$ cat config.mk
export PLATFORM = ihp-sg13g2
export DESIGN_NAME = serial_parallel
export DESIGN_NICKNAME = d
export VERILOG_FILES = /design/src/rtl/serial_parallel.sv
export SDC_FILE = /design/constraint.sdc
export NUM_CORES = 1
export LEC_CHECK = 0
export BUFFER_PORTS_ARGS = -buffer_cell sg13g2_buf_2
export CELL_PAD_IN_SITES_DETAIL_PLACEMENT = 0
export CELL_PAD_IN_SITES_GLOBAL_PLACEMENT = 1
export CORE_MARGIN = 22
export CORE_UTILIZATION = 42
export CTS_CLUSTER_DIAMETER = 60
export DETAILED_ROUTE_END_ITERATION = 7
export GPL_TIMING_DRIVEN = 1
export PLACE_DENSITY_LB_ADDON = 0.2
export SYNTH_ARGS = -nofsm -noshare
export SYNTH_HDL_FRONTEND = slang
export SYNTH_SLANG_ARGS = --single-unit
$ cat constraint.sdc
create_clock -name clk -period 1 [get_ports clk]
set_clock_uncertainty 0.2 [all_clocks]
set_input_delay 0.25 -clock clk [delete_from_list [all_inputs] [get_ports clk]]
set_output_delay 0.25 -clock clk [all_outputs]
set_load 0.005 [all_outputs]
$ cat src/rtl/serial_parallel.sv
// Serial-to-parallel receiver for the 8b loopback link.
//
// Recovers byte alignment from an MSB-first serial stream (one bit per clk)
// by hunting for the comma symbol. Once ACTIVE_CNT consecutive commas land on
// the recovered byte boundary, the link is declared active, and every non-comma
// byte is presented on data_out_8b with valid_out high for one byte period.
//
// Ports:
//   clk            link bit clock; one serial bit sampled per rising edge
//   reset          asynchronous, active-low reset
//   data_in_serial serial bit stream, MSB of each byte first
//   data_out_8b    recovered data byte (registered)
//   valid_out      data_out_8b holds a data byte for the current byte period
//   active         link aligned and active (sticky until reset)
module serial_parallel #(
    parameter logic [7:0]  COMMA      = 8'hBC,
    parameter int unsigned ACTIVE_CNT = 4
) (
    input  logic       clk,
    input  logic       reset,
    input  logic       data_in_serial,
    output logic [7:0] data_out_8b,
    output logic       valid_out,
    output logic       active
);

    localparam int unsigned BYTE_W = 8;
    localparam int unsigned CNT_W  = 4;
    localparam int unsigned BIT_W  = 3;

    localparam logic [CNT_W-1:0] ACTIVE_CNT_L = CNT_W'(ACTIVE_CNT);
    localparam logic [BIT_W-1:0] LAST_BIT     = BIT_W'(BYTE_W - 1);

    typedef enum logic [1:0] {
        ST_SEARCH = 2'd0,
        ST_LOCKED = 2'd1,
        ST_ACTIVE = 2'd2
    } state_t;

    state_t             state;
    // Only the 7 most recent bits need storing; the 8th bit of the window is
    // the bit on the wire this cycle.
    logic [BYTE_W-2:0]  sr;
    logic [BIT_W-1:0]   bit_cnt;
    logic [CNT_W-1:0]   bc_cnt;

    logic [BYTE_W-1:0]  win_c;
    logic               is_comma_c;
    logic               boundary_c;
    logic [CNT_W-1:0]   bc_inc_c;

    // Byte ending with the current bit, and the decodes taken from it.
    always_comb begin
        win_c      = {sr, data_in_serial};
        is_comma_c = (win_c == COMMA);
        boundary_c = (bit_cnt == LAST_BIT);
        // Saturate at ACTIVE_CNT so the count never wraps.
        bc_inc_c   = (bc_cnt < ACTIVE_CNT_L) ? (bc_cnt + CNT_W'(1)) : bc_cnt;
    end

    // Alignment FSM, shift register and registered outputs.
    always_ff @(posedge clk or negedge reset) begin
        if (!reset) begin
            state       <= ST_SEARCH;
            sr          <= '0;
            bit_cnt     <= '0;
            bc_cnt      <= '0;
            data_out_8b <= '0;
            valid_out   <= 1'b0;
            active      <= 1'b0;
        end else begin
            sr <= win_c[BYTE_W-2:0];

            case (state)
                // Bit-by-bit hunt: any position may start a byte.
                ST_SEARCH: begin
                    bit_cnt <= '0;
                    if (is_comma_c) begin
                        bc_cnt <= CNT_W'(1);
                        if (ACTIVE_CNT_L == CNT_W'(1)) begin
                            state  <= ST_ACTIVE;
                            active <= 1'b1;
                        end else begin
                            state <= ST_LOCKED;
                        end
                    end
                end

                // Tentative alignment: every boundary must carry a comma,
                // otherwise the lock was false and the hunt restarts.
                ST_LOCKED: begin
                    bit_cnt <= bit_cnt + BIT_W'(1);
                    if (boundary_c) begin
                        if (is_comma_c) begin
                            bc_cnt <= bc_inc_c;
                            if (bc_inc_c == ACTIVE_CNT_L) begin
                                state  <= ST_ACTIVE;
                                active <= 1'b1;
                            end
                        end else begin
                            state   <= ST_SEARCH;
                            bc_cnt  <= '0;
                            bit_cnt <= '0;
                        end
                    end
                end

                // Aligned: publish data bytes, suppress idle commas. Lock is
                // sticky; no loss-of-lock detection here.
                ST_ACTIVE: begin
                    bit_cnt <= bit_cnt + BIT_W'(1);
                    if (boundary_c) begin
                        if (is_comma_c) begin
                            valid_out <= 1'b0;
                        end else begin
                            data_out_8b <= win_c;
                            valid_out   <= 1'b1;
                        end
                    end
                end

                default: begin
                    state   <= ST_SEARCH;
                    bit_cnt <= '0;
                    bc_cnt  <= '0;
                end
            endcase
        end
    end

endmodule

* Yosys cells after proc, flatten, opt, wreduce, memory -nomap -nowiden
Cells that the tools add are included.
** Storage, ports and cells
- Bits in registers :: 26
- Output and inout bits :: 10
- Word-level logic and storage cells :: 40
** Cells by class
- $add $sub $neg :: 2
- Order comparisons :: 1
- Equal/unequal tests :: 8
- Mux-type cells :: 14
- Bitwise logic cells :: 2
- Reductions and logical operators :: 6
** Operators with widths (count)
- two-way mux 4 bit :: 4
- case mux 4 bit (3 select lines) :: 1
- == test 8 bit, second input constant :: 1
- two-way mux 2 bit :: 4
- AND reduction 4 bit :: 2
- two-way mux 3 bit :: 2
- case mux 2 bit (3 select lines) :: 1
- case mux 3 bit (2 select lines) :: 1
- AND reduction 3 bit :: 2
- adder 4 x 1 -> 4 bit, second input constant :: 1
- == test 4 x 3 -> 1 bit, second input constant :: 1
- less-than comparator 4 x 3 -> 1 bit, second input constant :: 1
- != test 2 bit, second input constant :: 2
- adder 3 x 1 -> 3 bit, second input constant :: 1
- == test 3 bit, second input constant :: 1
- != test 3 bit, second input constant :: 1
- == test 2 x 1 -> 1 bit, second input constant :: 1
- == test 2 bit, second input constant :: 1
- logical NOT 2 bit :: 1
- NOT 1 bit :: 2
- AND reduction 2 bit :: 1
- two-way mux 1 bit :: 1

* Depth between registers and ports, before layout
Gate-level depths: netlist of the first run.
- Depth after elaboration :: 7
- Mapped depth :: 6
- Depth with buffers taken out :: 5

* Worst setup path before layout of the first run
No wires, ideal clock.
- Kind :: input to register
- Start :: input data_in_serial
- End :: register bc_cnt[1]
- Data arrival time :: 0.831 ns
- Required time :: 0.673 ns
- Slack :: -0.158 ns
- Stages on the path :: 6
- Cell sequence :: nor2_1 nand4_1 buf_4 nor3_1 nand4_1 o21ai_1
** On the way
- Word-level cells in the longest chain between the ends :: 4
- Elaborated cells on any way between the ends :: 6
** Ends and longest elaborated chain
- start: declaration :: line 21 : input logic data_in_serial,
- == test 8 bit * :: line 55 : is_comma_c = (win_c == COMMA);
- two-way mux 4 bit :: line 94 : if (is_comma_c) begin
- two-way mux 4 bit :: line 93 : if (boundary_c) begin
- case mux 4 bit (3 select lines) :: line 74 : case (state)
- end signal: assignment :: line 95 : bc_cnt <= bc_inc_c;
- end: declaration :: line 45 : logic [CNT_W-1:0] bc_cnt;
Mark *: on every way between the ends. The rest lies on a longest branch, timed or not. The select of a mux whose other input is x is not followed.
A chain may end at the register's enable or synchronous reset.

* Final worst setup path of the first run
- Start :: register sr[1]
- End :: register data_out_8b[2]
** On the way
- Word-level cells in the longest chain between the ends :: 3
** Ends and longest elaborated chain
- start: declaration :: line 43 : logic [BYTE_W-2:0] sr;
- start signal: assignment :: line 72 : sr <= win_c[BYTE_W-2:0];
- == test 8 bit :: line 55
- NOT 1 bit (no line)
- AND reduction 3 bit (no line)
- end signal: assignment :: line 116 : data_out_8b <= win_c;
- end: declaration :: line 22 : output logic [7:0] data_out_8b,
Parallel ways exist; a longest one is shown, timed or not.

==> flow_metrics.env, run 1 <==
export IMPL_status="complete, but fails checks"
export IMPL_violations="setup timing"
export IMPL_fin_crit_ns=1.17
export IMPL_coreArea_sq_mm=0.00435
export IMPL_crit_arrival_ns=1.07
export IMPL_finalMaxSlewViolations=0
export IMPL_p_per_area_mw_per_mm2=724
export IMPL_clk_latency_ns=0.21
export IMPL_grt_busiest_layer="Metal2"
export IMPL_grt_ovfl_total=0
export IMPL_required_ns=0.90
export IMPL_min_path_type="in2reg"
export IMPL_initial_core_util_pct=44.9
export IMPL_use_metal2_pct=9.12
export IMPL_final_setup_viol_count=16
export IMPL_drc_errors=0
export IMPL_clock_sinks=26
export IMPL_die_x_um=112
export IMPL_yosysWarnings=1
export IMPL_drv_cap=0
export IMPL_grt_pass1_wl_um=4960
export IMPL_setup_worst_path_class="reg2reg"
export IMPL_gr_usage_metal4_pct=0
export IMPL_syn_inst=93
export IMPL_taps=0
export IMPL_cts_tree="done"
export IMPL_finalWirelength_um=3090
export IMPL_ys_ff_latch=26
export IMPL_numPortBuffers=12
export IMPL_fin_nets=146
export IMPL_cts_made_buffers=5
export IMPL_cp_slowest_stage_delay_ns=0.20
export IMPL_fin_crit_sh_pct=117
export IMPL_post_synth_cell_area_avg_sq_um=21.0
export IMPL_critical_path_peak_fanout=5
export IMPL_max_freq_mhz=857
export IMPL_synthesis_area_sq_mm=0.00195
export IMPL_vias_per_cell=5.72
export IMPL_finalWorstSetupSlack_ns=-0.167
export IMPL_cp_cell_sequence="and2_1 > nand4_1 > buf_1 > nand2_2 > buf_8 > mux2_1"
export IMPL_die_h_um=112
export IMPL_vias=823
export IMPL_clockRootBuffer="buf_2"
export IMPL_peakVddDrop_mv=6.74
export IMPL_dp_worst_setup_slack_ns=-0.258
export IMPL_postRouteAntennaNets=0
export IMPL_grt_use_total_pct=3.73
export IMPL_num_rows=17
export IMPL_htreeDepth=2
export IMPL_hold_viol_final=0
export IMPL_setup_tns_ns=-2.03
export IMPL_slew_headroom_pct=94.4
export IMPL_grt_util_metal3_pct=6.16
export IMPL_die_area_sq_mm=0.0126
export IMPL_clk_path_buf_depth=2
export IMPL_end_kind="register"
export IMPL_critPathBufInv=2
export IMPL_p_leak_uw=0.128
export IMPL_start_kind="register"
export IMPL_drive_gt1_share_pct=29.2
export IMPL_drv_fanout=0
export IMPL_hpwl_um=2320
export IMPL_pin_count=13
export IMPL_grt_max_degree=9
export IMPL_cpMaxStageDelayCell="dfrbpq_1"
export IMPL_antenna_found_initial=0
export IMPL_grt_pass1_vias=910
export IMPL_synthDistinctLibCells=23
export IMPL_seq_area_frac_synth_pct=65.2
export IMPL_clk_pin_slew_ns=0.08
export IMPL_antenna_cells=0
export IMPL_crit_family="simple AND/OR/NAND/NOR gates"
export IMPL_worstMarginPinSlew_ns=0.141
export IMPL_rsz0062_at_grt="true"
export IMPL_wl_per_cell_um=21.5
export IMPL_syn_nets=96
export IMPL_first_pass_iters=4
export IMPL_place_congestion=0.488
export IMPL_drt_initial_drc_count=34
export IMPL_area_growth_pct=27.2
-- power breakdown --
part	internal, uW	switching (uW)	total [uW]
Sequential	1380	9.23	1390
Clock	118	224	342
Combinational	35.0	28.6	63.7
Total	1540	261	1800
-- per-stage QoR --
stage                     hold WS (ns)  util (%)  std cells  area, sq um  power [uW]
final                           0.0472      57.1        144         2480        1800
after global routing            0.0399      57.1        144         2480        1840
after CTS                       0.0439      56.7        143         2470        1800
after detailed placement        0.0713      54.2        133         2360        1480
after global placement          0.0656      54.2        133         2360        1480
after floorplan                0.00108         -         93         1980        1430
-- worst reg2reg max path: cells and delay by family, from the launching register on --
family | cells | stage delay (ns)
and+or+nand+nor | 3 | 0.30
DFF | 1 | 0.20
muxes | 1 | 0.15
buffers and inverters | 2 | 0.20
-- cells by family (layout without fill, tap and decap cells) --
group                  after synthesis  count (layout)  share of synthesized area, %
AO/OA/AOI/OAI                       16              16                          7.99
buffers and inverters                7              58                          2.42
multiplexers                         8               8                          7.44
flip-flops                          26              26                          65.2
XOR/XNOR                             2               2                          1.49
AND/OR/NAND/NOR                     34              34                          15.4
-- path summary, 6_finish.rpt --
path,end,from,slack [ns],depth (start not counted)
setup / recovery,data_out_8b[2],sr[1],-0.17,6
hold / removal,data_out_8b[0],data_in_serial,0.05,3
setup reg to reg,data_out_8b[2],sr[1],-0.17,6
hold reg to reg,sr[4],sr[3],0.08,1
max in group asynchronous,sr[2],reset,0.34,2
min in group asynchronous,data_out_8b[1],reset,0.08,1
-- metal layers --
layer / wire length, um / share of wire [%]
Metal5: 0 / 0
Metal4: 16 / 0.52
Metal2: 1590 / 51
Metal3: 1490 / 48
-- sequential cells by signal, summed over array words and instances, names as in the netlist --
register and cells:
valid_out 1, data_out_8b 8, bc_cnt 4, state 2, sr 7, active 1
bit_cnt 3
-- final cells by class --
type | instances | area [sq um]
fill | 247 | 1870
sequential | 26 | 1280
multi-input combinational | 60 | 673
timing repair buffer | 44 | 430
clock buffer | 6 | 52.6
inverter | 6 | 32.7
clock inverter | 2 | 10.9
-- cells in the mapped netlist --
cell       n  area [sq um]
mux2_1     8           145
nor3_1     4          36.3
or2_1      1          9.07
and4_1     1          14.5
nand2_2    1          10.9
inv_1      6          32.7
a22oi_1    2          21.7
nand2_1    7          50.8
nor2b_1    1          9.07
a21oi_1    5          45.4
buf_4      1          14.5
nand3_1    1          9.07
and3_1     2          25.4
xor2_1     1          14.5
nor2_2     1          10.9
nand4_1    2          21.8
dfrbpq_1  26          1270
xnor2_1    1          14.5
nand2b_1   2          18.1
o21ai_1    7          63.5
a21o_1     2          25.4
nor2_1     8          58.1
and2_1     3          27.2
-- layout by cell type, fill, tap and decap left out, types with 2 or more instances in the layout --
master    count
a21o_1        2
a21oi_1       4
a22oi_1       2
and2_1        3
and3_1        2
buf_1        24
buf_2        18
buf_4         4
buf_8         3
dfrbpq_1     20
dfrbpq_2      6
inv_1         8
mux2_1        8
nand2_1       5
nand2_2       3
nand2b_1      2
nand4_1       2
nor2_1        5
nor2_2        4
nor3_1        2
nor3_2        2
o21ai_1       7
-- repair_timing --
action / in CTS / in global routing
endpoints found under the setup margin: 16 / 21
setup buffers: 1 / 1
endpoints found under the hold margin: 1 / 0
hold buffers: 1 / 0
pin swaps: 10 / 2
gates resized for setup: 5 / 4
Note: power is estimated with default switching activity, not from simulation.
==> run 2: changes to the inputs <==
--- a/config.mk
+++ b/config.mk
@@ -14,6 +14,7 @@
 export DETAILED_ROUTE_END_ITERATION = 7
 export GPL_TIMING_DRIVEN = 1
 export PLACE_DENSITY_LB_ADDON = 0.2
+export REMOVE_ABC_BUFFERS = 1
 export SYNTH_ARGS = -nofsm -noshare
 export SYNTH_HDL_FRONTEND = slang
 export SYNTH_SLANG_ARGS = --single-unit
==> flow_metrics.env, run 2 (same netlist as run 1, synthesis figures left out) <==
export IMPL_status="complete, but fails checks"
export IMPL_violations="setup timing"
export IMPL_slew_headroom_pct=94.2
export IMPL_drive_gt1_share_pct=25.2
export IMPL_pin_count=13
export IMPL_drv_cap=0
export IMPL_place_inst=134
export IMPL_num_rows=17
export IMPL_end_kind="register"
export IMPL_die_h_um=112
export IMPL_postRouteAntennaNets=0
export IMPL_grt_pass1_wl_um=5130
export IMPL_rsz0062_at_grt="true"
export IMPL_die_x_um=112
export IMPL_cp_cell_sequence="nor2b_2 > buf_1 > and4_1 > nor2_2 > o21ai_1 > and3_1"
export IMPL_htreeDepth=2
export IMPL_largest_register_ffs=8
export IMPL_crit_family="simple AND/OR/NAND/NOR gates"
export IMPL_drv_fanout=0
export IMPL_total_power_uw=1790
export IMPL_coreArea_sq_mm=0.00435
export IMPL_clk_pin_slew_ns=0.08
export IMPL_clockRootBuffer="buf_2"
export IMPL_peakVddDrop_mv=4.72
export IMPL_fin_crit_ns=1.14
export IMPL_cts_tree="done"
export IMPL_drt_initial_drc_count=38
export IMPL_fin_crit_sh_pct=114
export IMPL_place_congestion=0.494
export IMPL_clk_path_buf_depth=2
export IMPL_finalWirelength_um=3170
export IMPL_final_common_cell="buf_1"
export IMPL_min_path_type="in2async"
export IMPL_fin_nets=146
export IMPL_final_setup_viol_count=16
export IMPL_die_area_sq_mm=0.0126
export IMPL_largest_register="data_out_8b"
export IMPL_antenna_cells=0
export IMPL_max_freq_mhz=874
export IMPL_initial_core_util_pct=44.9
export IMPL_p_leak_uw=0.132
export IMPL_hold_viol_final=0
export IMPL_vias_per_cell=5.75
export IMPL_clk_latency_ns=0.21
export IMPL_vias=822
export IMPL_critPathBufInv=1
export IMPL_crit_arrival_ns=1.05
export IMPL_finalMaxSlewViolations=0
export IMPL_cpMaxStageDelayCell="dfrbpq_1"
export IMPL_setup_worst_path_class="reg2reg"
export IMPL_cp_slowest_stage_delay_ns=0.20
export IMPL_taps=0
export IMPL_grt_max_degree=9
export IMPL_grt_pass1_vias=899
export IMPL_antenna_found_initial=0
export IMPL_numPortBuffers=12
export IMPL_critical_path_peak_fanout=2
export IMPL_required_ns=0.90
export IMPL_area_growth_pct=25.9
export IMPL_worstMarginPinSlew_ns=0.146
export IMPL_finalWorstSetupSlack_ns=-0.144
export IMPL_wl_per_cell_um=22.2
export IMPL_reg_largest_list="data_out_8b x8, sr x7, bc_cnt x4"
export IMPL_hpwl_um=2410
export IMPL_grt_ovfl_total=0
export IMPL_cts_made_buffers=5
export IMPL_grt_use_total_pct=3.89
export IMPL_first_pass_iters=4
export IMPL_layout_common_cells="buf_1 (24), dfrbpq_1 (23), buf_2 (19)"
export IMPL_stdcell_count=143
export IMPL_clock_sinks=26
export IMPL_p_per_area_mw_per_mm2=727
export IMPL_start_kind="register"
export IMPL_drc_errors=0
==> run 2: final cells by class <==
class / count / area [sq um]
multi-input cells: 60 / 664
fillers: 237 / 1890
clock buffers: 5 / 45.4
clock inverters: 2 / 10.9
flip-flops and latches: 26 / 1280
repair buffers: 44 / 426
inverters: 6 / 32.7
==> run 2: what timing repair did <==
action,in CTS,in global routing
setup buffers,1,0
hold buffers,1,0
gates resized for setup,4,6
pin swaps,11,6
gates cloned,0,0
setup endpoints to repair,16,20
hold endpoints to repair,1,0
==> run 2: per-layer routing <==
layer	track usage (%)	vias to the layer above	wire [um]
Metal4	0	0	56
Metal2	8.96	368	1590
Metal5	0	-	0
Metal1	-	437	-
Metal3	6.83	17	1530
==> run 2: metrics by stage <==
| stage | setup TNS (ns) | instance area [sq um] | hold slack, ns | worst slack (ns) | utilization [%] |
|---|---|---|---|---|---|
| after floorplan | -3.24 | 1940 | 0.000254 | -0.249 | - |
| after global placement | -3.44 | 2340 | 0.0670 | -0.262 | 53.8 |
| after detailed placement | -3.54 | 2340 | 0.0707 | -0.278 | 53.8 |
| after CTS | -1.83 | 2440 | 0.0798 | -0.150 | 56.1 |
| after global routing | -2.96 | 2460 | 0.0675 | -0.215 | 56.5 |
| final | -1.83 | 2460 | 0.0887 | -0.144 | 56.5 |
==> run 2: final timing paths <==
path	to	slack, ns	from	cells past startpoint
max	bc_cnt[3]	-0.14	sr[4]	6
min	state[0]	0.09	reset	1
max reg2reg	bc_cnt[3]	-0.14	sr[4]	6
min reg2reg	sr[3]	0.09	sr[2]	1
max in group asynchronous	sr[2]	0.38	reset	2
min in group clk	sr[3]	0.09	sr[2]	1
==> run 2: report_power, final <==
group / internal, uW / switching (uW)
Combinational: 39.0 / 30.3
Clock: 107 / 218
Sequential: 1380 / 9.56
Total: 1530 / 258
==> run 3: changes to the inputs <==
--- a/config.mk
+++ b/config.mk
@@ -8,7 +8,7 @@
 export BUFFER_PORTS_ARGS = -buffer_cell sg13g2_buf_2
 export CELL_PAD_IN_SITES_DETAIL_PLACEMENT = 0
 export CELL_PAD_IN_SITES_GLOBAL_PLACEMENT = 1
-export CORE_MARGIN = 22
+export CORE_MARGIN = 20
 export CORE_UTILIZATION = 42
 export CTS_CLUSTER_DIAMETER = 60
 export DETAILED_ROUTE_END_ITERATION = 7
==> flow_metrics.env, run 3 (same netlist as run 1, synthesis figures left out) <==
export IMPL_status="complete, but fails checks"
export IMPL_violations="setup timing"
export IMPL_die_area_sq_mm=0.0117
export IMPL_largest_register_ffs=8
export IMPL_die_h_um=108
export IMPL_cp_num_cells=6
export IMPL_peakVddDrop_mv=4.91
export IMPL_crit_path_end="bc_cnt[0]"
export IMPL_internal_power_uw=1520
export IMPL_r2r_slack_ns=-0.15
export IMPL_dp_worst_setup_slack_ns=-0.285
export IMPL_top_layer="Metal4"
export IMPL_hpwl_um=2280
export IMPL_end_kind="register"
export IMPL_htreeDepth=2
export IMPL_reg_largest_list="data_out_8b x8, sr x7, bc_cnt x4"
export IMPL_stdcell_count=145
export IMPL_grt_use_total_pct=3.64
export IMPL_rsz0062_at_grt="true"
export IMPL_cts_tree="done"
export IMPL_power_frac_seq_pct=78.6
export IMPL_critPathBufInv=1
export IMPL_swShare_pct=14.1
export IMPL_vias=804
export IMPL_final_setup_viol_count=16
export IMPL_initial_core_util_pct=44.9
export IMPL_grt_ovfl_total=0
export IMPL_p_leak_uw=0.129
export IMPL_final_common_cell="buf_1"
export IMPL_antenna_found_initial=0
export IMPL_clock_sinks=26
export IMPL_place_inst=133
export IMPL_worstMarginPinSlew_ns=0.157
export IMPL_cts_made_buffers=5
export IMPL_fin_crit_ns=1.15
export IMPL_crit_family="compound AO/OA/AOI/OAI gates"
export IMPL_min_path_type="in2reg"
export IMPL_numPortBuffers=12
export IMPL_fillers=250
export IMPL_drc_errors=0
export IMPL_power_share_combinational_pct=3.4
export IMPL_grt_pass1_vias=834
export IMPL_clockRootBuffer="buf_2"
export IMPL_cpMostUsedCell="o21ai_1"
export IMPL_wl_per_cell_um=20.9
export IMPL_clkPwrFrac_pct=18.0
export IMPL_fin_nets=148
export IMPL_timing_rr_end="bc_cnt[0]"
export IMPL_slew_headroom_pct=93.7
export IMPL_reg2reg_depth=6
export IMPL_area_growth_pct=24.5
export IMPL_clk_latency_ns=0.20
export IMPL_place_congestion=0.504
export IMPL_vias_per_cell=5.54
export IMPL_clk_pin_slew_ns=0.08
export IMPL_num_rows=17
export IMPL_drt_initial_drc_count=34
export IMPL_drv_fanout=0
export IMPL_hold_viol_final=0
export IMPL_timing_hold_ws_ns=0.0207
export IMPL_drv_cap=0
export IMPL_cpMaxStageDelayCell="dfrbpq_1"
export IMPL_p_per_area_mw_per_mm2=728
export IMPL_crit_arrival_ns=1.03
export IMPL_largest_register="data_out_8b"
export IMPL_grt_pass1_wl_um=4800
export IMPL_start_kind="register"
export IMPL_cp_cell_sequence="and2_1 > nand4_1 > buf_4 > o21ai_1 > a22oi_1 > o21ai_1"
export IMPL_startpoint="sr[6]"
export IMPL_first_pass_iters=4
export IMPL_clk_path_buf_depth=2
export IMPL_required_ns=0.88
export IMPL_fin_crit_sh_pct=115
export IMPL_setup_worst_path_class="reg2reg"
export IMPL_finalWorstSetupSlack_ns=-0.154
export IMPL_antenna_cells=0
export IMPL_finalWirelength_um=3030
export IMPL_p_sw_uw=249
export IMPL_layout_common_cells="buf_1 (26), dfrbpq_1 (25), buf_2 (21)"
export IMPL_cp_slowest_stage_delay_ns=0.20
export IMPL_finalMaxSlewViolations=0
export IMPL_r2r_start="sr[6]"
export IMPL_critical_path_peak_fanout=6
export IMPL_pin_count=13
export IMPL_max_freq_mhz=866
export IMPL_metal2_length_um=1610
export IMPL_postRouteAntennaNets=0
export IMPL_grt_max_degree=9
export IMPL_wl_metal3_um=1420
export IMPL_coreArea_sq_mm=0.00435
export IMPL_drive_gt1_share_pct=24.1
export IMPL_die_x_um=108
export IMPL_wl_metal4_um=2
export IMPL_setup_tns_ns=-1.84
export IMPL_taps=0
## run 3: cell count changes in the layout (fill, tap and decap cells not counted), moves of 2 or more
cell      change
buf_1         +2
buf_2         +2
buf_4         +2
buf_8         -3
dfrbpq_1      +2
dfrbpq_2      -2
## run 3: final cells by class
class                   instances  area [sq um]  share of cell area (%)
clock buffers                   5          45.4                    1.87
multi-input cells              60           666                    27.4
repair buffers                 46           401                    16.5
flip-flops and latches         26          1280                    52.5
clock inverters                 2          10.9                   0.448
inverters                       6          32.7                    1.34
## run 3: through the flow
stage	cell area [sq um]	util (%)	total power, uW
6_report	2430	55.9	1770
5_1_grt	2430	55.9	1820
4_1_cts	2390	55.0	1780
3_5_place_dp	2300	52.9	1470
3_3_place_gp	2300	52.9	1470
2_1_floorplan	1940	-	1430
## run 3: power by group through the flow
stage / registers [uW] / logic, uW / clock network [uW]
2_1_floorplan: 1420 / 12.1 / 0
3_3_place_gp: 1420 / 57.2 / 0
3_5_place_dp: 1420 / 58.1 / 0
4_1_cts: 1390 / 59.2 / 326
5_1_grt: 1390 / 67.2 / 361
6_report: 1390 / 59.4 / 319
## run 3: metal layers
layer   track usage [%]  vias to the layer above
Metal4                0                        0
Metal5                0                        -
Metal2             8.62                      361
Metal1                -                      441
Metal3             6.24                        2
## run 3: worst min path at each step
stage                         from     to  slack (ns)  cells past startpoint
floorplan                    sr[4]  sr[5]      0.0003                      0
global placement             sr[1]  sr[2]        0.07                      1
detailed placement           sr[2]  sr[3]        0.07                      1
CTS                 data_in_serial  sr[0]       0.009                      2
global route        data_in_serial  sr[0]        0.01                      2
finish              data_in_serial  sr[0]        0.02                      2
## run 3: timing repair
action | in CTS | in global routing
pin swaps | 8 | 2
endpoints found under the setup margin | 16 | 16
setup buffers | 1 | 4
gates cloned | 0 | 0
resized for setup | 6 | 3
hold endpoints to repair | 0 | 0
hold buffers | 0 | 0
